Note: the PDK is modified. The flow below ran on IHP SG13G2 with a modified .lib file, in which the cells' delays, pin capacitances and power were randomly rescaled. The results are therefore not those of the original IHP SG13G2. The other PDK files (.lef, .gds, wire RC) are unchanged.

**src/rtl/addern_pkg.sv**
```systemverilog
// Elaboration-time helpers shared by the segmented pipelined adder/subtractor.
package addern_pkg;

   function automatic bit stages_ok(input int unsigned n, input int unsigned stages);
      return (stages != 0) && ((n % stages) == 0);
   endfunction

   function automatic int unsigned seg_width(input int unsigned n, input int unsigned stages);
      return (stages == 0) ? n : n / stages;
   endfunction

endpackage

```
**src/rtl/addern_seg.sv**
```systemverilog
// Combinational W-bit ripple segment; exposes carry into its MSB for overflow detection.
module addern_seg #(
   parameter int unsigned W = 8
) (
   input  logic [W-1:0] a_i,
   input  logic [W-1:0] b_i,
   input  logic         c_i,
   output logic [W-1:0] sum_o,
   output logic         co_o,
   output logic         cmsb_o
);

   logic [W:0] carry;

   always_comb begin
      carry    = '0;
      sum_o    = '0;
      carry[0] = c_i;
      for (int unsigned i = 0; i < W; i++) begin
         sum_o[i]   = a_i[i] ^ b_i[i] ^ carry[i];
         carry[i+1] = (a_i[i] & b_i[i]) | (carry[i] & (a_i[i] ^ b_i[i]));
      end
   end

   assign co_o   = carry[W];
   assign cmsb_o = carry[W-1];

endmodule

```
**src/rtl/addern_pipe.sv**
```systemverilog
// Pipelined ripple-carry adder/subtractor: one W-bit segment per stage, skewed operands in,
// deskewed sum out, single global advance for valid/ready flow control.
module addern_pipe
   import addern_pkg::*;
#(
   parameter int unsigned N      = 32,
   parameter int unsigned STAGES = 4
) (
   input  logic         clock,
   input  logic         reset,
   input  logic         in_valid,
   output logic         in_ready,
   input  logic         sub,
   input  logic         carryin,
   input  logic [N-1:0] X,
   input  logic [N-1:0] Y,
   output logic         out_valid,
   input  logic         out_ready,
   output logic [N-1:0] S,
   output logic         carryout,
   output logic         overflow
);

   localparam int unsigned W = seg_width(N, STAGES);

   if (!stages_ok(N, STAGES)) begin : g_cfg_err
      $error("addern_pipe: STAGES must be non-zero and divide N exactly");
   end

   logic                      adv;
   logic [N-1:0]              y_eff;
   logic                      cin_eff;
   logic [STAGES-1:0][W-1:0]  seg_a, seg_b, seg_sum;
   logic [STAGES-1:0]         seg_c, seg_co, seg_cm;
   logic [STAGES-1:0][N-1:0]  x_q, x_d, y_q, y_d, s_q, s_d;
   logic [STAGES-1:0]         c_q, c_d, v_q, v_d;
   logic                      cmsb_q, cmsb_d;
   logic                      unused_skew;

   // Subtraction as X + ~Y + ~borrow, resolved once before the first segment.
   assign y_eff   = sub ? ~Y : Y;
   assign cin_eff = sub ? ~carryin : carryin;

   assign adv       = out_ready | ~v_q[STAGES-1];
   assign in_ready  = adv;
   assign out_valid = v_q[STAGES-1];
   assign S         = s_q[STAGES-1];
   assign carryout  = c_q[STAGES-1];
   assign overflow  = cmsb_q ^ c_q[STAGES-1];

   always_comb begin
      seg_a    = '0;
      seg_b    = '0;
      seg_c    = '0;
      seg_a[0] = X[W-1:0];
      seg_b[0] = y_eff[W-1:0];
      seg_c[0] = cin_eff;
      for (int unsigned k = 1; k < STAGES; k++) begin
         seg_a[k] = x_q[k-1][k*W +: W];
         seg_b[k] = y_q[k-1][k*W +: W];
         seg_c[k] = c_q[k-1];
      end
   end

   for (genvar k = 0; k < STAGES; k++) begin : g_seg
      addern_seg #(.W(W)) u_seg (
         .a_i    (seg_a[k]),
         .b_i    (seg_b[k]),
         .c_i    (seg_c[k]),
         .sum_o  (seg_sum[k]),
         .co_o   (seg_co[k]),
         .cmsb_o (seg_cm[k])
      );
   end

   // Each stage forwards operands (skew) and partial sum (deskew), patching in its own segment.
   always_comb begin
      x_d           = '0;
      y_d           = '0;
      s_d           = '0;
      c_d           = '0;
      v_d           = '0;
      x_d[0]        = X;
      y_d[0]        = y_eff;
      s_d[0][W-1:0] = seg_sum[0];
      c_d[0]        = seg_co[0];
      v_d[0]        = in_valid;
      for (int unsigned k = 1; k < STAGES; k++) begin
         x_d[k]            = x_q[k-1];
         y_d[k]            = y_q[k-1];
         s_d[k]            = s_q[k-1];
         s_d[k][k*W +: W]  = seg_sum[k];
         c_d[k]            = seg_co[k];
         v_d[k]            = v_q[k-1];
      end
      cmsb_d = seg_cm[STAGES-1];
   end

   always_ff @(posedge clock) begin
      if (reset) begin
         x_q    <= '0;
         y_q    <= '0;
         s_q    <= '0;
         c_q    <= '0;
         v_q    <= '0;
         cmsb_q <= '0;
      end else if (adv) begin
         x_q    <= x_d;
         y_q    <= y_d;
         s_q    <= s_d;
         c_q    <= c_d;
         v_q    <= v_d;
         cmsb_q <= cmsb_d;
      end
   end

   // Already-consumed skew bits and inner-segment MSB carries are intentionally dropped.
   assign unused_skew = ^{x_q, y_q, seg_cm};

endmodule

```
**config.mk**
```make
export PLATFORM = ihp-sg13g2
export DESIGN_NAME = addern_pipe
export DESIGN_NICKNAME = d
export VERILOG_FILES = /design/src/rtl/addern_pkg.sv /design/src/rtl/addern_seg.sv /design/src/rtl/addern_pipe.sv
export SDC_FILE = /design/constraint.sdc
export NUM_CORES = 1
export LEC_CHECK = 0
export BUFFER_PORTS_ARGS = -buffer_cell sg13g2_buf_1
export CORE_MARGIN = 20
export CORE_UTILIZATION = 40
export CTS_BUF_LIST = sg13g2_buf_4 sg13g2_buf_8
export CTS_CLUSTER_DIAMETER = 200
export DETAILED_ROUTE_END_ITERATION = 8
export HOLD_SLACK_MARGIN = 0.05
export LIB_FILES = /design/modified/sg13g2_stdcell_typ_1p20V_25C.lib
export PLACE_DENSITY = 0.58
export SLEW_MARGIN = 20
export SYNTH_ARGS = -nofsm -noshare
export SYNTH_HDL_FRONTEND = slang
export SYNTH_SLANG_ARGS = --single-unit
```
**constraint.sdc**
```tcl
create_clock -name clock -period 4 [get_ports clock]
set_clock_uncertainty 0.2 [all_clocks]
set_input_delay 0.6 -clock clock [delete_from_list [all_inputs] [get_ports clock]]
set_output_delay 0.6 -clock clock [all_outputs]
set_load 0.01 [all_outputs]
```
**ihp-sg13g2_excerpts/config.mk**
```make
# Some lines of ihp-sg13g2/config.mk
# The design's config.mk overrides what is set with ?=.
export DONT_USE_CELLS += \
sg13g2_lgcp_1 \
sg13g2_sighold \
sg13g2_slgcp_1 \
sg13g2_dfrbp_2
export CORE_MARGIN ?= 17.5
export PLACE_DENSITY ?= 0.65
export MIN_ROUTING_LAYER    ?= Metal2
export MAX_ROUTING_LAYER    ?= Metal5
```
**ihp-sg13g2_excerpts/tech.lef**
```lef
# Some lines of ihp-sg13g2/lef/sg13g2_tech.lef
LAYER Metal2
  TYPE ROUTING ;
  DIRECTION VERTICAL ;
  PITCH 0.48 ;
  WIDTH 0.20 ;
END Metal2
LAYER Metal3
  TYPE ROUTING ;
  DIRECTION HORIZONTAL ;
  PITCH 0.42 ;
  WIDTH 0.20 ;
END Metal3
LAYER Metal4
  TYPE ROUTING ;
  DIRECTION VERTICAL ;
  PITCH 0.48 ;
  WIDTH 0.20 ;
END Metal4
LAYER Metal5
  TYPE ROUTING ;
  DIRECTION HORIZONTAL ;
  PITCH 0.42 ;
  WIDTH 0.20 ;
END Metal5
# Some lines of ihp-sg13g2/lef/sg13g2_stdcell.lef
SITE CoreSite
  CLASS CORE ;
  SIZE 0.48 BY 3.78 ;
END CoreSite
```
**ihp-sg13g2_excerpts/setRC.tcl**
```tcl
# Some lines of ihp-sg13g2/setRC.tcl
# Resistance in kohm and capacitance in pF, per um of wire. Final timing uses extracted values instead.
set_layer_rc -layer Metal2 -resistance 2.53519E-03 -capacitance 1.69121E-04
set_layer_rc -layer Metal3 -resistance 1.54329E-03 -capacitance 1.82832E-04
set_layer_rc -layer Metal4 -resistance 6.31424E-04 -capacitance 1.66454E-04
set_layer_rc -layer Metal5 -resistance 6.84051E-04 -capacitance 8.57431E-05
set_wire_rc -signal -resistance 2.07259E-03 -capacitance 1.73072E-04
set_wire_rc -clock -resistance 2.48603E-03 -capacitance 1.44812E-04
```
**ihp-sg13g2_excerpts/modified/cells.lib**
```liberty
/* modified .lib: these are not the original PDK's values */
/* An excerpt, not the whole library; the values are the modified ones that the flow read. It holds,
   for a selection of cell families, the type with the most total area after synthesis (run 1). Some
   cells of the worst setup path after layout (run 1) are included. Some of that path's arcs have
   their delay table, with only the index points near the path's slews and loads. Of an arc's
   conditions, only those that set its delay on the path are kept. Further tables are examples, with
   their first few index points only. Everything else is left out. */
/* /design/modified/sg13g2_stdcell_typ_1p20V_25C.lib (modified) */
library (sg13g2_stdcell_typ_1p20V_25C) {
  delay_model : table_lookup;
  capacitive_load_unit (1,pf);
  leakage_power_unit : "1pW";
  time_unit : "1ns";
  voltage_unit : "1V";
  nom_voltage : 1.2;
  power_lut_template (POWER_7x7ds1) {
    variable_1 : input_transition_time;
    variable_2 : total_output_net_capacitance;
  }
  lu_table_template (TIMING_DELAY_7x7ds1) {
    variable_1 : input_net_transition;
    variable_2 : total_output_net_capacitance;
  }
  power_lut_template (passive_POWER_7x1ds1) {
    variable_1 : input_transition_time;
  }
  cell (sg13g2_a21oi_1) {
    area : 9.072;
    cell_leakage_power : 85.8578;
    pin (Y) {
      direction : "output";
      function : "!((A1*A2)+B1)";
      internal_power () {
        related_pin : "B1";
        rise_power (POWER_7x7ds1) {
          index_1 ("0.0186, 0.0966, 0.174");
          index_2 ("0.001, 0.0234");
          values ( \
            "0.00213864, 0.00256534", \
            "0.00208195, 0.00232801", \
            "0.00222881, 0.00225501" \
          );
        }
      }
    }
    pin (A1) {
      direction : "input";
      capacitance : 0.00274267;
    }
    pin (A2) {
      direction : "input";
      capacitance : 0.00277504;
    }
    pin (B1) {
      direction : "input";
      capacitance : 0.00261924;
    }
  }
  cell (sg13g2_a221oi_1) {
    area : 14.5152;
    pin (Y) {
      direction : "output";
      function : "!((A1*A2)+(B1*B2)+C1)";
      timing () {
        related_pin : "B2";
        timing_sense : negative_unate;
        timing_type : combinational;
        when : "(A1 * !A2 * B1 * !C1)";
        cell_fall (TIMING_DELAY_7x7ds1) {
          index_1 ("0.3294, 0.6408");
          index_2 ("0.001, 0.0234");
          values ( \
            "0.155249, 0.32248", \
            "0.20328, 0.424784" \
          );
        }
      }
    }
    pin (A1) {
      direction : "input";
      capacitance : 0.00269956;
    }
    pin (A2) {
      direction : "input";
      capacitance : 0.00273225;
    }
    pin (B1) {
      direction : "input";
      capacitance : 0.00266132;
    }
    pin (B2) {
      direction : "input";
      capacitance : 0.00274874;
    }
    pin (C1) {
      direction : "input";
      capacitance : 0.00259887;
    }
  }
  cell (sg13g2_and4_1) {
    area : 14.5152;
    cell_leakage_power : 157.985;
    pin (X) {
      direction : "output";
      function : "(A*B*C*D)";
      timing () {
        related_pin : "A";
        timing_sense : positive_unate;
        timing_type : combinational;
        cell_rise (TIMING_DELAY_7x7ds1) {
          index_1 ("0.0186, 0.0966, 0.174");
          index_2 ("0.001, 0.0234");
          values ( \
            "0.0876129, 0.15142", \
            "0.110772, 0.175108", \
            "0.129687, 0.194729" \
          );
        }
      }
    }
    pin (A) {
      direction : "input";
      capacitance : 0.00241717;
    }
    pin (B) {
      direction : "input";
      capacitance : 0.00254571;
    }
    pin (C) {
      direction : "input";
      capacitance : 0.00254101;
    }
    pin (D) {
      direction : "input";
      capacitance : 0.00254913;
    }
  }
  cell (sg13g2_buf_1) {
    area : 7.2576;
    cell_leakage_power : 101.492;
    pin (X) {
      direction : "output";
      function : "A";
      timing () {
        related_pin : "A";
        timing_sense : positive_unate;
        timing_type : combinational;
        cell_fall (TIMING_DELAY_7x7ds1) {
          index_1 ("0.0186, 0.0966");
          index_2 ("0.001, 0.0234");
          values ( \
            "0.0368888, 0.0755237", \
            "0.0598369, 0.0994952" \
          );
        }
      }
    }
    pin (A) {
      direction : "input";
      capacitance : 0.00203705;
    }
  }
  cell (sg13g2_dfrbpq_1) {
    area : 48.9888;
    cell_leakage_power : 245.048;
    pin (Q) {
      direction : "output";
      function : "IQ";
      timing () {
        related_pin : "CLK";
        timing_sense : non_unate;
        timing_type : rising_edge;
        cell_rise (TIMING_DELAY_7x7ds1) {
          index_1 ("0.0186, 0.0966, 0.174");
          index_2 ("0.001, 0.0234, 0.039");
          values ( \
            "0.181322, 0.257005, 0.307252", \
            "0.224904, 0.301254, 0.351635", \
            "0.25468, 0.33089, 0.381258" \
          );
        }
      }
    }
    pin (CLK) {
      direction : "input";
      capacitance : 0.00310204;
      internal_power () {
        rise_power (passive_POWER_7x1ds1) {
          index_1 ("0.0186, 0.0966");
          values ( \
            "0.0123724, 0.0119398" \
          );
        }
      }
    }
    pin (D) {
      direction : "input";
      capacitance : 0.00158997;
    }
    pin (RESET_B) {
      direction : "input";
      capacitance : 0.00569706;
    }
    ff (IQ,IQN) {
      clear : "RESET_B'";
      clocked_on : "CLK";
      next_state : "D";
    }
  }
  cell (sg13g2_inv_1) {
    area : 5.4432;
    cell_leakage_power : 42.2121;
    pin (Y) {
      direction : "output";
      function : "!(A)";
      timing () {
        related_pin : "A";
        timing_sense : negative_unate;
        timing_type : combinational;
        cell_rise (TIMING_DELAY_7x7ds1) {
          index_1 ("0.0186, 0.0966");
          index_2 ("0.001, 0.0234");
          values ( \
            "0.0150122, 0.0619747", \
            "0.0290784, 0.0929867" \
          );
        }
      }
    }
    pin (A) {
      direction : "input";
      capacitance : 0.00240866;
    }
  }
  cell (sg13g2_mux2_1) {
    area : 18.144;
    cell_leakage_power : 128.096;
    pin (X) {
      direction : "output";
      function : "(!S*A0)+(S*A1)";
      timing () {
        related_pin : "A0";
        timing_sense : positive_unate;
        timing_type : combinational;
        cell_rise (TIMING_DELAY_7x7ds1) {
          index_1 ("0.0186, 0.0966, 0.174");
          index_2 ("0.001, 0.0234, 0.039");
          values ( \
            "0.0536561, 0.101618, 0.131766", \
            "0.0777754, 0.125964, 0.156177", \
            "0.0941884, 0.142983, 0.173293" \
          );
        }
      }
    }
    pin (A0) {
      direction : "input";
      capacitance : 0.00244688;
    }
    pin (A1) {
      direction : "input";
      capacitance : 0.00253846;
    }
    pin (S) {
      direction : "input";
      capacitance : 0.00444427;
    }
  }
  cell (sg13g2_nand2_1) {
    area : 7.2576;
    cell_leakage_power : 40.6228;
    pin (Y) {
      direction : "output";
      function : "!(A*B)";
      internal_power () {
        related_pin : "B";
        rise_power (POWER_7x7ds1) {
          index_1 ("0.0186, 0.0966");
          index_2 ("0.001, 0.0234");
          values ( \
            "0.00180306, 0.00193944", \
            "0.00166205, 0.00181361" \
          );
        }
      }
    }
    pin (A) {
      direction : "input";
      capacitance : 0.0032611;
    }
    pin (B) {
      direction : "input";
      capacitance : 0.00336528;
    }
  }
  cell (sg13g2_nand2b_2) {
    area : 14.5152;
    pin (Y) {
      direction : "output";
      function : "!(!A_N*B)";
      timing () {
        related_pin : "A_N";
        timing_sense : positive_unate;
        timing_type : combinational;
        cell_fall (TIMING_DELAY_7x7ds1) {
          index_1 ("0.0186, 0.0966");
          index_2 ("0.001, 0.0468");
          values ( \
            "0.099372, 0.222115", \
            "0.144417, 0.267425" \
          );
        }
      }
    }
    pin (A_N) {
      direction : "input";
      capacitance : 0.00248564;
    }
    pin (B) {
      direction : "input";
      capacitance : 0.0063457;
    }
  }
  cell (sg13g2_nor2_1) {
    area : 7.2576;
    cell_leakage_power : 39.8033;
    pin (Y) {
      direction : "output";
      function : "!(A+B)";
      timing () {
        related_pin : "B";
        timing_sense : negative_unate;
        timing_type : combinational;
        cell_fall (TIMING_DELAY_7x7ds1) {
          index_1 ("0.0186, 0.0966");
          index_2 ("0.001, 0.0234");
          values ( \
            "0.0179897, 0.0604673", \
            "0.0354211, 0.0982204" \
          );
        }
      }
    }
    pin (A) {
      direction : "input";
      capacitance : 0.00325353;
    }
    pin (B) {
      direction : "input";
      capacitance : 0.00312339;
    }
  }
  cell (sg13g2_o21ai_1) {
    area : 9.072;
    cell_leakage_power : 59.5208;
    pin (Y) {
      direction : "output";
      function : "!((A1+A2)*B1)";
      timing () {
        related_pin : "A1";
        timing_sense : negative_unate;
        timing_type : combinational;
        cell_fall (TIMING_DELAY_7x7ds1) {
          index_1 ("0.0186, 0.0966, 0.174");
          index_2 ("0.001, 0.0234");
          values ( \
            "0.0287325, 0.0876581", \
            "0.0453916, 0.109464", \
            "0.0557293, 0.127905" \
          );
        }
      }
    }
    pin (A1) {
      direction : "input";
      capacitance : 0.00266352;
    }
    pin (A2) {
      direction : "input";
      capacitance : 0.00263907;
    }
    pin (B1) {
      direction : "input";
      capacitance : 0.00253561;
    }
  }
  cell (sg13g2_or3_1) {
    area : 12.7008;
    cell_leakage_power : 109.731;
    pin (X) {
      direction : "output";
      function : "(A+B+C)";
      timing () {
        related_pin : "A";
        timing_sense : positive_unate;
        timing_type : combinational;
        cell_rise (TIMING_DELAY_7x7ds1) {
          index_1 ("0.0186, 0.0966");
          index_2 ("0.001, 0.0234, 0.039");
          values ( \
            "0.040025, 0.0819621, 0.109062", \
            "0.065374, 0.107556, 0.134631" \
          );
        }
      }
    }
    pin (A) {
      direction : "input";
      capacitance : 0.00262017;
    }
    pin (B) {
      direction : "input";
      capacitance : 0.00255291;
    }
    pin (C) {
      direction : "input";
      capacitance : 0.00242711;
    }
  }
  cell (sg13g2_tiehi) {
    area : 7.2576;
    cell_leakage_power : 32.517;
    pin (L_HI) {
      direction : "output";
      function : "1";
    }
  }
  cell (sg13g2_xor2_1) {
    area : 14.5152;
    cell_leakage_power : 182.969;
    pin (X) {
      direction : "output";
      function : "(A^B)";
      timing () {
        related_pin : "A";
        timing_sense : non_unate;
        timing_type : combinational;
        cell_rise (TIMING_DELAY_7x7ds1) {
          index_1 ("0.0186, 0.0966, 0.174");
          index_2 ("0.001, 0.0234");
          values ( \
            "0.0522663, 0.169694", \
            "0.0777322, 0.199153", \
            "0.0933165, 0.223951" \
          );
        }
      }
    }
    pin (A) {
      direction : "input";
      capacitance : 0.0063198;
    }
    pin (B) {
      direction : "input";
      capacitance : 0.00564917;
    }
  }
}
```
(results with the modified .lib)
Yosys cells after proc, flatten, opt, wreduce, memory -nomap -nowiden:

Cells that the tools add are included.

* flip-flop bits (word level): 281
* output and inout bits: 36
* logic and storage cells: 180
* input bits: 70

* muxes and demuxes: 2
* bitwise operators: 165

Operator list (count)
* bitwise XOR 1 bit: 65
* bitwise AND 1 bit: 64
* OR 1 bit: 33
* two-way mux 32 bit: 1
* inverter 32 bit: 1
* inverter 1 bit: 2
* two-way mux 1 bit: 1

Depth between registers and ports, before layout:

Gate-level depths: netlist (run 1).

* word-level depth: 19
* gate-level depth with buffers: 10
* mapped depth without buffers: 8

By module:

A second synthesis (run 1) with hierarchy kept.

* cell total of the unflattened synthesis: 1038
* area total of the unflattened synthesis: 19598.8 um^2

Modules (own cells, without submodules)
* addern_pipe: area an instance 17240.4 um^2, times used 1, seq. area each 9062.9 um^2, cells an instance 818
* addern_seg: area an instance 589.6 um^2, times used 4, seq. area each 0.0 um^2, cells an instance 55

Worst setup path before layout (run 1):

OpenSTA, ideal clock, no wires.

* path type: input port to flip-flop
* from: in X[1]
* to: reg s_q (netlist bit s_d[39])
* path buffers: 2
* arrival: 1639 ps
* slack: 2018 ps
* data required time: 3657 ps
* stages on the path: 10
* library setup time: 143 ps
* cells stage by stage: buf_8 > a22oi_1 > a21o_1 > a221oi_1 > a21o_2 > a221oi_1 > buf_4 > a21oi_2 > mux2_1 > nand2_1

* cells in the longest elaborated chain, start to end: 14
* elaborated cells on any way between the ends: 15
* classes of those cells: bitwise: 15

RTL lines
* from (decl): RTL line addern_pipe.sv:15 `input logic [N-1:0] X,`
* bitwise XOR 1 bit: RTL line addern_seg.sv:21 `carry[i+1] = (a_i[i] & b_i[i]) | (carry[i] & (a_i[i] ^ b_i[i]));`
* bitwise AND 1 bit: RTL line addern_seg.sv:21
* OR 1 bit *: RTL line addern_seg.sv:21
* bitwise AND 1 bit *: RTL line addern_seg.sv:21
* OR 1 bit *: RTL line addern_seg.sv:21
* bitwise AND 1 bit *: RTL line addern_seg.sv:21
* OR 1 bit *: RTL line addern_seg.sv:21
* bitwise AND 1 bit *: RTL line addern_seg.sv:21
* OR 1 bit *: RTL line addern_seg.sv:21
* bitwise AND 1 bit *: RTL line addern_seg.sv:21
* OR 1 bit *: RTL line addern_seg.sv:21
* bitwise AND 1 bit *: RTL line addern_seg.sv:21
* OR 1 bit *: RTL line addern_seg.sv:21
* bitwise XOR 1 bit *: RTL line addern_seg.sv:20 `sum_o[i] = a_i[i] ^ b_i[i] ^ carry[i];`
* to (signal assigned): RTL line addern_pipe.sv:103 `s_q <= '0;`
* to (signal assigned): RTL line addern_pipe.sv:110 `s_q <= s_d;`
* to (decl): RTL line addern_pipe.sv:35 `logic [STAGES-1:0][N-1:0] x_q, x_d, y_q, y_d, s_q, s_d;`

Mark *: on every way between the ends. The rest lies on a longest branch, timed or not.
A chain may end at the register's enable or synchronous reset.

Worst setup path after layout (run 1):

* from: in X[0]
* to: reg c_q[0]

* cells in the longest elaborated chain, start to end: 17
* elaborated cells on any way between the ends: 18
* classes of those cells: bitwise: 18

RTL lines
* bitwise XOR 1 bit: RTL line addern_seg.sv:21
* bitwise AND 1 bit: RTL line addern_seg.sv:21
* OR 1 bit *: RTL line addern_seg.sv:21
* bitwise AND 1 bit *: RTL line addern_seg.sv:21
* OR 1 bit *: RTL line addern_seg.sv:21
* bitwise AND 1 bit *: RTL line addern_seg.sv:21
* OR 1 bit *: RTL line addern_seg.sv:21
* bitwise AND 1 bit *: RTL line addern_seg.sv:21
* OR 1 bit *: RTL line addern_seg.sv:21
* bitwise AND 1 bit *: RTL line addern_seg.sv:21
* OR 1 bit *: RTL line addern_seg.sv:21
* bitwise AND 1 bit *: RTL line addern_seg.sv:21
* OR 1 bit *: RTL line addern_seg.sv:21
* bitwise AND 1 bit *: RTL line addern_seg.sv:21
* OR 1 bit *: RTL line addern_seg.sv:21
* bitwise AND 1 bit *: RTL line addern_seg.sv:21
* OR 1 bit *: RTL line addern_seg.sv:21
* to (signal assigned): RTL line addern_pipe.sv:104 `c_q <= '0;`
* to (signal assigned): RTL line addern_pipe.sv:111 `c_q <= c_d;`
* to (decl): RTL line addern_pipe.sv:36 `logic [STAGES-1:0] c_q, c_d, v_q, v_d;`

Marked as above.

Cells and area after synthesis (run 1), for the excerpt's cell types:

Cells by type
* dfrbpq_1: count 185, total area 9062.9 um^2
* nand2_1: count 301, total area 2184.5 um^2
* a21oi_1: count 174, total area 1578.5 um^2
* nor2_1: count 104, total area 754.8 um^2
* xor2_1: count 43, total area 624.2 um^2
* buf_1: count 72, total area 522.5 um^2
* o21ai_1: count 32, total area 290.3 um^2
* inv_1: count 25, total area 136.1 um^2
* a221oi_1: count 9, total area 130.6 um^2
* or3_1: count 4, total area 50.8 um^2
* mux2_1: count 2, total area 36.3 um^2
* and4_1: count 2, total area 29.0 um^2
* nand2b_2: count 1, total area 14.5 um^2
* tiehi: count 1, total area 7.3 um^2
* types not in the excerpt (22): count 170, total area 2076.9 um^2
* all cells: count 1125, total area 17499.3 um^2

Worst setup path after layout (run 1), arc by arc:

Loads are pin plus wire capacitance. Wire resistance can move a delay away from a plain table lookup.

* path type: input port to flip-flop
* arrival at the input port: 0.6000 ns

Arcs
* buf_1: arc A to X, edge in and out fall to fall, input wire delay 0.0000 ns, input slew 0.0001 ns, fanout 6, load 0.0202 pF, arc delay 0.0643 ns, output arrival 0.6643 ns
* nand2b_2: arc A_N to Y, edge in and out fall to fall, input wire delay 0.0001 ns, input slew 0.0492 ns, fanout 5, load 0.0214 pF, arc delay 0.1716 ns, output arrival 0.8360 ns
* a221oi_1: arc B2 to Y, edge in and out fall to rise, input wire delay 0.0003 ns, input slew 0.0979 ns, fanout 1, load 0.0055 pF, arc delay 0.2122 ns, output arrival 1.0484 ns
* o21ai_1: arc A1 to Y, edge in and out rise to fall, input wire delay 0.0000 ns, input slew 0.1650 ns, fanout 4, load 0.0181 pF, arc delay 0.1089 ns, output arrival 1.1574 ns
* a21o_2: arc A1 to X, edge in and out fall to fall, input wire delay 0.0002 ns, input slew 0.0834 ns, fanout 2, load 0.0101 pF, arc delay 0.1883 ns, output arrival 1.3459 ns
* a221oi_1: arc A1 to Y, edge in and out fall to rise, input wire delay 0.0001 ns, input slew 0.0494 ns, fanout 6, load 0.0295 pF, arc delay 0.4476 ns, output arrival 1.7936 ns
* a221oi_1: arc B2 to Y, edge in and out rise to fall, input wire delay 0.0004 ns, input slew 0.5026 ns, fanout 1, load 0.0037 pF, arc delay 0.2056 ns, output arrival 1.9995 ns
* a21oi_1: arc B1 to Y, edge in and out fall to rise, input wire delay 0.0000 ns, input slew 0.1494 ns, fanout 1, load 0.0038 pF, arc delay 0.1227 ns, output arrival 2.1222 ns
* nor2_1: arc B to Y, edge in and out rise to fall, input wire delay 0.0000 ns, input slew 0.0962 ns, fanout 1, load 0.0019 pF, arc delay 0.0378 ns, output arrival 2.1601 ns

* arrival: 2.1601 ns
* data required time: 3.8619 ns
* slack: 1.7018 ns

(results with the modified .lib)
==> results of run 1 <==
[per-layer routing]
metal	vias to the layer above	wire length (um)
Metal1	4355	-
Metal2	3373	15500
Metal3	38	15400
Metal4	0	176
Metal5	-	0
[worst max path at each step]
stage          cells after the start      end  from  slack [ns]
2_1_floorplan                     10  s_d[39]  X[1]        2.02
3_3_place_gp                       9   c_q[0]  X[0]        1.54
3_5_place_dp                       9   c_q[0]  X[0]        1.52
4_1_cts                            9   c_q[0]  X[0]        1.73
5_1_grt                            9   c_q[0]  X[0]        1.56
6_report                           9   c_q[0]  X[0]        1.70
[layout make-up]
| cell class | count | area, um2 |
|---|---|---|
| clock buffer | 56 | 1260 |
| fill | 2588 | 21900 |
| inverter | 27 | 154 |
| multi-input combinational | 821 | 7360 |
| sequential | 185 | 9060 |
| tie | 185 | 1340 |
| timing repair buffer | 209 | 1520 |
[flip-flops by register name (all words and copies together) (netlist names)]
| signal | count |
|---|---|
| s_d | 48 |
| v_q | 4 |
| seg_a | 24 |
| S | 32 |
| x_d | 24 |
| cmsb_q | 1 |
| y_d | 24 |
| c_q | 4 |
| seg_b | 24 |
[kinds of logic after synthesis]
group                  Yosys count  share of synthesized area (%)
buffers and inverters          118                           6.10
other                            1                         0.0415
XOR/XNOR                        84                           6.97
AO/OA/AOI/OAI                  242                           13.3
flip-flops                     185                           51.8
AND/OR/NAND/NOR                493                           21.6
multiplexers                     2                          0.207
[worst max-delay path, cell delays in order]
cell and delay, ns:
buf_1 0.06, nand2b_2 0.17, a221oi_1 0.21, o21ai_1 0.11
a21o_2 0.19, a221oi_1 0.45, a221oi_1 0.21, a21oi_1 0.12
nor2_1 0.04
[cell usage in the layout, fill, tap and decap left out, types with 4 or more instances in the layout]
cell / n
nor3_1: 43
xnor2_1: 41
buf_8: 49
buf_4: 7
dfrbpq_1: 185
or2_1: 4
a21o_1: 8
nand2_1: 301
o21ai_1: 32
nand2b_1: 6
or3_1: 4
inv_1: 25
a221oi_1: 9
nor2b_1: 8
a22oi_1: 15
a21oi_1: 174
tiehi: 185
xor2_1: 43
nand3_1: 10
nor2_1: 104
buf_1: 209
[power groups by stage]
stage / clock (W) / combinational (W) / sequential (W)
2_1_floorplan: 0 / 0.000232 / 0.00301
3_3_place_gp: 0 / 0.000294 / 0.00302
3_5_place_dp: 0 / 0.000297 / 0.00303
4_1_cts: 0.00212 / 0.000299 / 0.00301
5_1_grt: 0.00219 / 0.000341 / 0.00302
6_report: 0.00209 / 0.000297 / 0.00301
[metrics by stage]
stage | total power, W | setup slack [ns] | hold slack, ns
2_1_floorplan | 0.00324 | 2.02 | 0.0929
3_3_place_gp | 0.00332 | 1.54 | 0.105
3_5_place_dp | 0.00332 | 1.52 | 0.117
6_report | 0.00540 | 1.70 | 0.124
4_1_cts | 0.00543 | 1.73 | 0.126
5_1_grt | 0.00555 | 1.56 | 0.141
==> results.md, run 1 <==
- GRT Metal2 Usage: 15.6%
- CTS H-tree lvls: 5
- Worst relative slew slack: 79.9%
- Critical Path RT: 3.86 ns
- Hold Violations, Final: 0
- ANT nets after route: 0
- Status: complete, but fails checks
- Worst setup SP type: input pin
- Hold endpoint: s_d[77]
- PortBufs: 105
- Sequential power share: 55.7%
- HPWL Detailed: 24.6 mm
- Hold path start: s_d[77]
- Comb power frac: 5.5%
- N_diodes: 0
- Vias in the first global route: 8417
- Clock Tree Buf Depth: 3
- Setup crit end kind: register
- WL final: 31.0 mm
- Well tap count: 0
- Avg Inst Size Synth: 15.6 um2
- Setup Viol. Count Final: 0
- Fmax: 0.435 GHz
- GR Metal3 Demand/Resource: 12.1%
- DRT iter0 DRCs: 248
- Worst reg2reg endpoint: S[31]
- Internal power: 0.00464 W
- MaxCap Viol Count: 0
- Post-synthesis sequential area ratio: 51.8%
- WHS Path Cells: 2
- DP Area: 19400 um2
- Max-fanout violation count: 1
- Layout area overhead: 18.3%
- Worst Path Max Fanout: 6
- Placed Cells incl. Taps: 1427
- Global-route wire length before repair: 51.0 mm
- GRT Metal4 Usage: 0%
- Post-DR vias/cell: 5.24
- FF-to-FF Start: seg_b[24]
- Mapped cell area: 17500 um2
- Synth top area share: 51.8%
- Ratio of cells with drive above 1 in the final layout: 4.25%
- Post-synthesis cell count: 1125
- Grt ovf: 0
- Max-slew violations: 0
- Clk network pwr share: 38.8%
- Final net count: 1548
- WL/cell: 20.9 um
- Core ar.: 42600 um2
- Setup bufs post-CTS: 0
- Initial antenna violation count: 0
- CP Class: in -> reg
- Area leader, netlist: dfrbpq_1
- Commonest register cell after synthesis: dfrbpq_1
- Via Count: 7766
- Number of synthesized register bits: 185
- Drc violations: 0
- Switching Share: 14.1%
- Initial Util: 41.1%
- Setup tns final: 0 ns
- Top-count cell post-synth: nand2_1
- Leakage Power: 831 nW
- Yosys warning total: 1
- Clk sinks: 185
- Largest net degree at the start of global routing: 17
- Worst R2R Path Depth: 8
- Class of the worst hold path: reg -> reg
- Violated checks: fanout limit
- Total CTS buffers: 49
- Flop-to-flop setup slack: 2.13 ns
- CTS root buffer: buf_8
- Synth cell count leaders: 301 x nand2_1, 185 x dfrbpq_1, 174 x a21oi_1
- P_sw: 0.000761 W
- Row cnt: 54
- Clk pin slew, worst setup/hold paths: 0.02 ns
- CP arrival: 2.16 ns
- Fin cells: 1483
- # resized after CTS: 0
- Min Tclk post-route: 2.30 ns
- RSZ-0062 raised after global routing: false
- Die Area: 62100 um2
- Final RePlAce weighted congestion: 0.507
- Crit share post-route: 57.5%
- First drt pass iteration count: 4
- Total GRT Usage: 6.84%
- Synth unique cells: 36
- Power Dens Cells: 261 nW/um2
- Die Wd: 249 um
- Hold Buf Count CTS: 0
- Worst-Margin Slew: 0.503 ns
- # IOs: 106
- Cell area after layout: 20700 um2
- Peak supply drop: 0.00420 V
- Clock latency on the worst-skew pair: 0.20 ns
- CTS tree: done
- Finished Core Util: 48.6%
- Largest cells by area after synthesis: dfrbpq_1 52%, nand2_1 12%, a21oi_1 9.0%
- Global routing's busiest layer: Metal2
- Die Span Y: 249 um
(Power assumes the default switching activity.)
==> run 2, diff against run 1 <==
--- a/config.mk
+++ b/config.mk
@@ -13,7 +13,7 @@
 export DETAILED_ROUTE_END_ITERATION = 8
 export HOLD_SLACK_MARGIN = 0.05
 export LIB_FILES = /design/modified/sg13g2_stdcell_typ_1p20V_25C.lib
-export PLACE_DENSITY = 0.58
+export PLACE_DENSITY = 0.6
 export SLEW_MARGIN = 20
 export SYNTH_ARGS = -nofsm -noshare
 export SYNTH_HDL_FRONTEND = slang
==> constraint.sdc (replaced) <==
create_clock -name clock -period 1.9 [get_ports clock]
set_clock_uncertainty 0.2 [all_clocks]
set_input_delay 0.285 -clock clock [delete_from_list [all_inputs] [get_ports clock]]
set_output_delay 0.285 -clock clock [all_outputs]
set_load 0.01 [all_outputs]
(results with the modified .lib)
==> run 2 against run 1 <==
Sequential share of layout area shrank 0.41 points. Core utilization rose by 0.46 points. Power rose by 110%. Largest power group unchanged. First-iteration DRC count increased by 3.2%. Final cell count increased by 1.3%. Register-to-register slack worse by 1.9 ns. Clock power is 110% higher. Largest cell class unchanged. Combinational power increased by 120%. Via count about the same. The run still ends with fanout limit unresolved. Non-clock buffer count rose by 20. Setup slack lost 1.5 ns. Critical path type unchanged. Global-route usage is 0.087 points lower.
==> results.md, run 2 (synthesis results as in run 1) <==
- WL final: 30.8 mm (-0.66%)
- Max-slew violations: 0 (unchanged)
- Worst-Margin Slew: 0.241 ns (-0.262 ns)
- Clock Tree Buf Depth: 3 (unchanged)
- Post-DR vias/cell: 5.17 (-1.4%)
- Violated checks: fanout limit
- Setup Viol. Count Final: 0 (unchanged)
- Max-fanout violation count: 1 (unchanged)
- Die Wd: 249 um (unchanged)
- Sequential cell area: 9060 um2 (unchanged)
- MaxCap Viol Count: 0 (unchanged)
- Status: complete, but fails checks
- Final WS setup: 0.220 ns (-1.48 ns)
- RSZ-0062 raised after global routing: false
- # resized after CTS: 0 (unchanged)
- Crit share post-route: 88.4%
- DRT iter0 DRCs: 256 (+3.2%)
- Total CTS buffers: 49 (unchanged)
- Class of the worst hold path: in -> reg
- ANT nets after route: 0 (unchanged)
- Fmax: 0.595 GHz
- Setup slack at placement: 0.0212 ns (-1.49 ns)
- Setup crit end kind: register
- Hold Buf Count CTS: 4 (+4)
- N_diodes: 0 (unchanged)
- Global-route wire length before repair: 50.1 mm (-1.8%)
- Multi-input logic area: 7360 um2 (unchanged)
- Final RePlAce weighted congestion: 0.513 (+1.2%)
- Largest net degree at the start of global routing: 17 (unchanged)
- WL/cell: 20.5 um (-2.0%)
- # IOs: 106 (unchanged)
- Power Dens Cells: 544 nW/um2 (+110%)
- Grt ovf: 0 (unchanged)
- Max reg flops: 48 (unchanged)
- Vias in the first global route: 8428 (+0.13%)
- Hold Violations, Final: 0 (unchanged)
- Die Span Y: 249 um (unchanged)
- CTS root buffer: buf_8
- CP Class: in -> reg
- Worst relative slew slack: 90.4% (+10 points)
- CTS H-tree lvls: 5 (unchanged)
- Final net count: 1568 (+1.3%)
- Peak supply drop: 0.0185 V (+340%)
- Initial Util: 41.1% (unchanged)
- Ratio of cells with drive above 1 in the final layout: 4.66% (+0.41 points)
- Clk sinks: 185 (unchanged)
- Via Count: 7763 (-0.039%)
- Fillers: 2580 (-0.31%)
- Leakage Power: 828 nW (-0.40%)
- Drc violations: 0 (unchanged)
- PortBufs: 105 (unchanged)
- CP arrival: 1.54 ns (-0.62 ns)
- Well tap count: 0 (unchanged)
- Worst Path Max Fanout: 7 (+1)
- Min Tclk post-route: 1.68 ns
- Layout area overhead: 19.4%
- Worst setup SP type: input pin
- Commonest non-fill, non-tap cell in the layout: nand2_1
- Row cnt: 54 (unchanged)
- Clk pin slew, worst setup/hold paths: 0.02 ns (about the same)
- Commonest cells after routing, fill and taps aside: 301 x nand2_1, 218 x buf_1, 185 x dfrbpq_1, 185 x tiehi, 174 x a21oi_1
- CTS tree: done
- Core ar.: 42600 um2 (unchanged)
- Initial antenna violation count: 0 (unchanged)
- Critical Path RT: 1.76 ns (-2.10 ns)
- First drt pass iteration count: 4 (unchanged)
- Setup bufs post-CTS: 0 (unchanged)
- Clock latency on the worst-skew pair: 0.20 ns (about the same)
- HPWL Detailed: 24.3 mm (-1.2%)
- Total GRT Usage: 6.76% (-0.087 points)
- Setup tns final: 0 ns (unchanged)
- Die Area: 62100 um2 (unchanged)
==> run 2: cell types whose count changed in the layout (fill, tap and decap cells not counted) <==
cell and change:
buf_1 +9, buf_2 +7, dlygate4sd3_1 +4
==> run 2: area by class of cell <==
| class | count | area share (%) |
|---|---|---|
| clock buffer | 56 | 6.02 |
| sequential | 185 | 43.4 |
| inverter | 27 | 0.738 |
| multi-input combinational | 821 | 35.2 |
| tie | 185 | 6.43 |
| timing repair buffer | 229 | 8.19 |
==> run 2: critical path: stages <==
cell	delay (ns)
buf_1	0.08
buf_2	0.09
nand2b_2	0.09
a221oi_1	0.21
o21ai_1	0.10
a21o_2	0.18
a221oi_1	0.16
buf_2	0.10
a21oi_2	0.08
mux2_1	0.11
nand2_1	0.04
==> run 2: report_power, final <==
part	internal (W)	switching, W
Clock	0.00326	0.00112
Combinational	0.000278	0.000364
Sequential	0.00623	0.0000969
==> run 2: worst paths after layout <==
path / start / endpoint / slack [ns] / cells after the start
worst min register to register: v_q[2] / v_q[3] / 0.12 / 2
worst min-delay path: X[31] / x_d[63] / 0.06 / 3
worst max register to register: seg_a[8] / s_d[79] / 0.23 / 8
worst max-delay path: carryin / s_d[39] / 0.22 / 11
==> run 2: layer usage <==
metal,track usage [%],vias to the layer above,wire length (um)
Metal5,0,-,0
Metal4,0,0,162
Metal3,12.2,48,15300
Metal2,15.1,3322,15300
Metal1,-,4393,-
==> run 2: metrics by stage <==
step / hold slack (ns) / power [W] / utilization (%) / cell area [um2] / instances
after floorplan: 0.0929 / 0.00683 / - / 18800 / 1309
after global placement: 0.109 / 0.00699 / 45.9 / 19600 / 1443
after detailed placement: 0.114 / 0.00700 / 45.9 / 19600 / 1443
after CTS: 0.0505 / 0.0114 / 49.0 / 20900 / 1503
after global routing: 0.0516 / 0.0117 / 49.0 / 20900 / 1503
final: 0.0645 / 0.0114 / 49.0 / 20900 / 1503
==> run 3, diff against run 2 <==
--- a/config.mk
+++ b/config.mk
@@ -17,4 +17,5 @@
 export SLEW_MARGIN = 20
 export SYNTH_ARGS = -nofsm -noshare
 export SYNTH_HDL_FRONTEND = slang
+export SYNTH_HIERARCHICAL = 1
 export SYNTH_SLANG_ARGS = --single-unit
(results with the modified .lib)
==> run 3 against run 2 <==
Critical path depth stayed put. Hold slack better by 0.0057 ns. Maximum frequency is 3.3% lower. Largest power group unchanged. Core utilization is 2.9 points lower. First-iteration DRC count is 4.7% lower. The run still ends with fanout limit unresolved. Die area is 10% higher. Via count is 6.4% lower. Register-to-register slack better by 0.06 ns. Clock power hardly changed. Non-clock buffer count is 16 lower.
==> results.md, run 3 <==
- CTS H-tree lvls: 5 (unchanged)
- Critical Path RT: 1.74 ns (-0.02 ns)
- CTS root buffer: buf_8
- # IOs: 106 (unchanged)
- Fmax: 0.575 GHz (-3.3%)
- Die Span Y: 261 um (+4.9%)
- Synth cell count leaders: 200 x nand2_2, 185 x dfrbpq_1, 162 x a21oi_2
- Initial Util: 41.2% (+0.14 points)
- CP arrival: 1.58 ns (+0.04 ns)
- Die Wd: 261 um (+4.9%)
- Worst path slowest cell: a21oi_1
- DRT iter0 DRCs: 244 (-4.7%)
- Core ar.: 47600 um2 (+12%)
- CP Class: in -> reg
- Ratio of cells with drive above 1 in the final layout: 30.7% (+26 points)
- Row cnt: 57 (+5.6%)
- Worst-Margin Slew: 0.272 ns (+0.0313 ns)
- Vias in the first global route: 8108 (-3.8%)
- Peak supply drop: 0.0376 V (+100%)
- PortBufs: 105 (unchanged)
- Synth unique cells: 30 (-17%)
- CTS tree: done
- Mapped cell area: 19600 um2 (+12%)
- Number of synthesized register bits: 185 (unchanged)
- Worst relative slew slack: 89.1% (-1.2 points)
- WL/cell: 21.3 um (+3.9%)
- Metal3 routed wirelength: 15.6 mm (+1.9%)
- Hold Violations, Final: 0 (unchanged)
- Final hold slack: 0.0703 ns (+0.00573 ns)
- Clk sinks: 185 (unchanged)
- MaxCap Viol Count: 0 (unchanged)
- ANT nets after route: 0 (unchanged)
- Min Tclk post-route: 1.74 ns (+0.0578 ns)
- Largest cells by area after synthesis: dfrbpq_1 46%, a21oi_2 12%, nand2_2 11%
- Top-count cell post-synth: nand2_2
- Die Area: 68300 um2 (+10%)
- Commonest non-fill, non-tap cell in the layout: buf_1
- WHS Path Cells: 3 (unchanged)
- Finished Core Util: 46.1% (-2.9 points)
- HPWL Detailed: 24.3 mm (-0.13%)
- Final RePlAce weighted congestion: 0.517 (+0.76%)
- Yosys warning total: 7 (+6)
- Power Dens Cells: 524 nW/um2 (-3.6%)
- WL final: 30.4 mm (-1.4%)
- Layout area overhead: 12.0%
- N_diodes: 0 (unchanged)
- Fillers: 2895 (+12%)
- Critical path, cell by cell: buf_1 -> buf_1 -> xor2_1 -> nand2_1 -> o21ai_1 -> nand2b_1 -> a21oi_1 -> a21oi_1 -> xnor2_1 -> nand2_2 -> a21oi_2
- Area leader, netlist: dfrbpq_1
- Post-DR vias/cell: 5.10 (-1.3%)
- # resized after CTS: 0 (unchanged)
- Length of routed wiring on Metal2: 14.7 mm (-3.9%)
- Clk pin slew, worst setup/hold paths: 0.02 ns (about the same)
- Worst reg2reg endpoint: S[31]
- Worst Setup SP: sub
- Final net count: 1491 (-4.9%)
- Leakage Power: 981 nW (+19%)
- Class of the worst hold path: in -> reg
- Max reg flops: 48 (unchanged)
- Worst R2R Path Depth: 8 (unchanged)
- Avg Inst Size Synth: 18.9 um2 (+21%)
- Setup Viol. Count Final: 0 (unchanged)
- RSZ-0062 raised after global routing: false
- Largest stage delay, worst path: 0.18 ns (-0.03 ns)
- Worst setup path end: s_d[36]
- Commonest cells after routing, fill and taps aside: 203 x buf_1, 200 x nand2_2, 185 x dfrbpq_1, 185 x tiehi, 162 x a21oi_2
- First drt pass iteration count: 4 (unchanged)
- Post-synthesis cell count: 1038 (-7.7%)
- Crit share post-route: 91.5% (+3.0 points)
- Clock latency on the worst-skew pair: 0.20 ns (about the same)
- Initial antenna violation count: 0 (unchanged)
- FF-to-FF Start: seg_b[27]
- Wire length on Metal4: 41 um (-75%)
- Global-route wire length before repair: 48.6 mm (-3.0%)
- Setup crit end kind: register
- Grt ovf: 0 (unchanged)
- Setup bufs post-CTS: 0 (unchanged)
- Max-fanout violation count: 1 (unchanged)
- Worst setup SP type: input pin
- Violated checks: fanout limit
- Status: complete, but fails checks
- Synth top area share: 46.2% (-5.5 points)
- Flop-to-flop setup slack: 0.29 ns (+0.06 ns)
- Via Count: 7268 (-6.4%)
- Largest net degree at the start of global routing: 17 (unchanged)
- Total CTS buffers: 49 (unchanged)
- Total GRT Usage: 5.93% (-0.83 points)
- Well tap count: 0 (unchanged)
- Drc violations: 0 (unchanged)
- Clock Tree Buf Depth: 3 (unchanged)
- Max-slew violations: 0 (unchanged)
- Placed Cells incl. Taps: 1369 (-5.1%)
- Worst Path Max Fanout: 4 (-3)
- Hold Buf Count CTS: 1 (-3)
- Post-synthesis sequential area ratio: 46.2% (-5.5 points)
- Commonest register cell after synthesis: dfrbpq_1
- Fin cells: 1426 (-5.1%)
run 3: cells by family after synthesis:
| group | Yosys count | synth area share, % |
|---|---|---|
| and+or+nand+nor | 409 | 19.5 |
| AOI/OAI and AO/OA | 269 | 17.3 |
| DFF | 185 | 46.2 |
| xor gates and xnor gates | 98 | 7.26 |
| buffers and inverters | 76 | 9.71 |
| other | 1 | 0.0370 |
run 3: worst min-delay path by stage:
stage                       from  slack [ns]         to
after floorplan           v_q[2]        0.10     v_q[3]
after global placement    v_q[2]        0.12     v_q[3]
after detailed placement  v_q[2]        0.12     v_q[3]
after CTS                   X[8]        0.05   seg_a[8]
after global routing       X[10]        0.05  seg_a[10]
final                       X[8]        0.07   seg_a[8]
run 3: where the power goes:
part,switching (W),internal (W),total [W]
clock network,0.00113,0.00327,0.00439
registers,0.000128,0.00625,0.00638
logic,0.000415,0.000319,0.000735
run 3: cell type report:
| type | instances | area, um2 | share of cell area [%] |
|---|---|---|---|
| flip-flops and latches | 185 | 9060 | 41.3 |
| multi-input cells | 776 | 8630 | 39.3 |
| repair buffers | 213 | 1570 | 7.16 |
| tie cells | 185 | 1340 | 6.12 |
| clock buffers | 56 | 1260 | 5.73 |
| inverters | 11 | 90.7 | 0.413 |
run 3: stage by stage:
step | instance area (um2) | power [W] | setup WS (ns) | TNS [ns]
CTS | 22000 | 0.0116 | 0.176 | 0
floorplan | 20900 | 0.00699 | 0.133 | 0
detailed placement | 20700 | 0.00716 | -0.0362 | -0.0362
global route | 22000 | 0.0119 | 0.0370 | 0
global placement | 20700 | 0.00714 | 0.0425 | 0
finish | 22000 | 0.0115 | 0.162 | 0
run 3: metal layers:
| metal | up-vias | GRT usage (%) | part of all wire [%] |
|---|---|---|---|
| Metal1 | 4153 | - | - |
| Metal2 | 3098 | 12.7 | 48 |
| Metal3 | 17 | 11.1 | 51 |
| Metal4 | 0 | 0 | 0.13 |
| Metal5 | - | 0 | 0 |
run 3: worst max-delay path, delay by kind of cell:
family	cells	cell delay, ns
compound gates	4	0.45
xor+xnor	2	0.28
buf+inv	2	0.21
simple gates	3	0.35
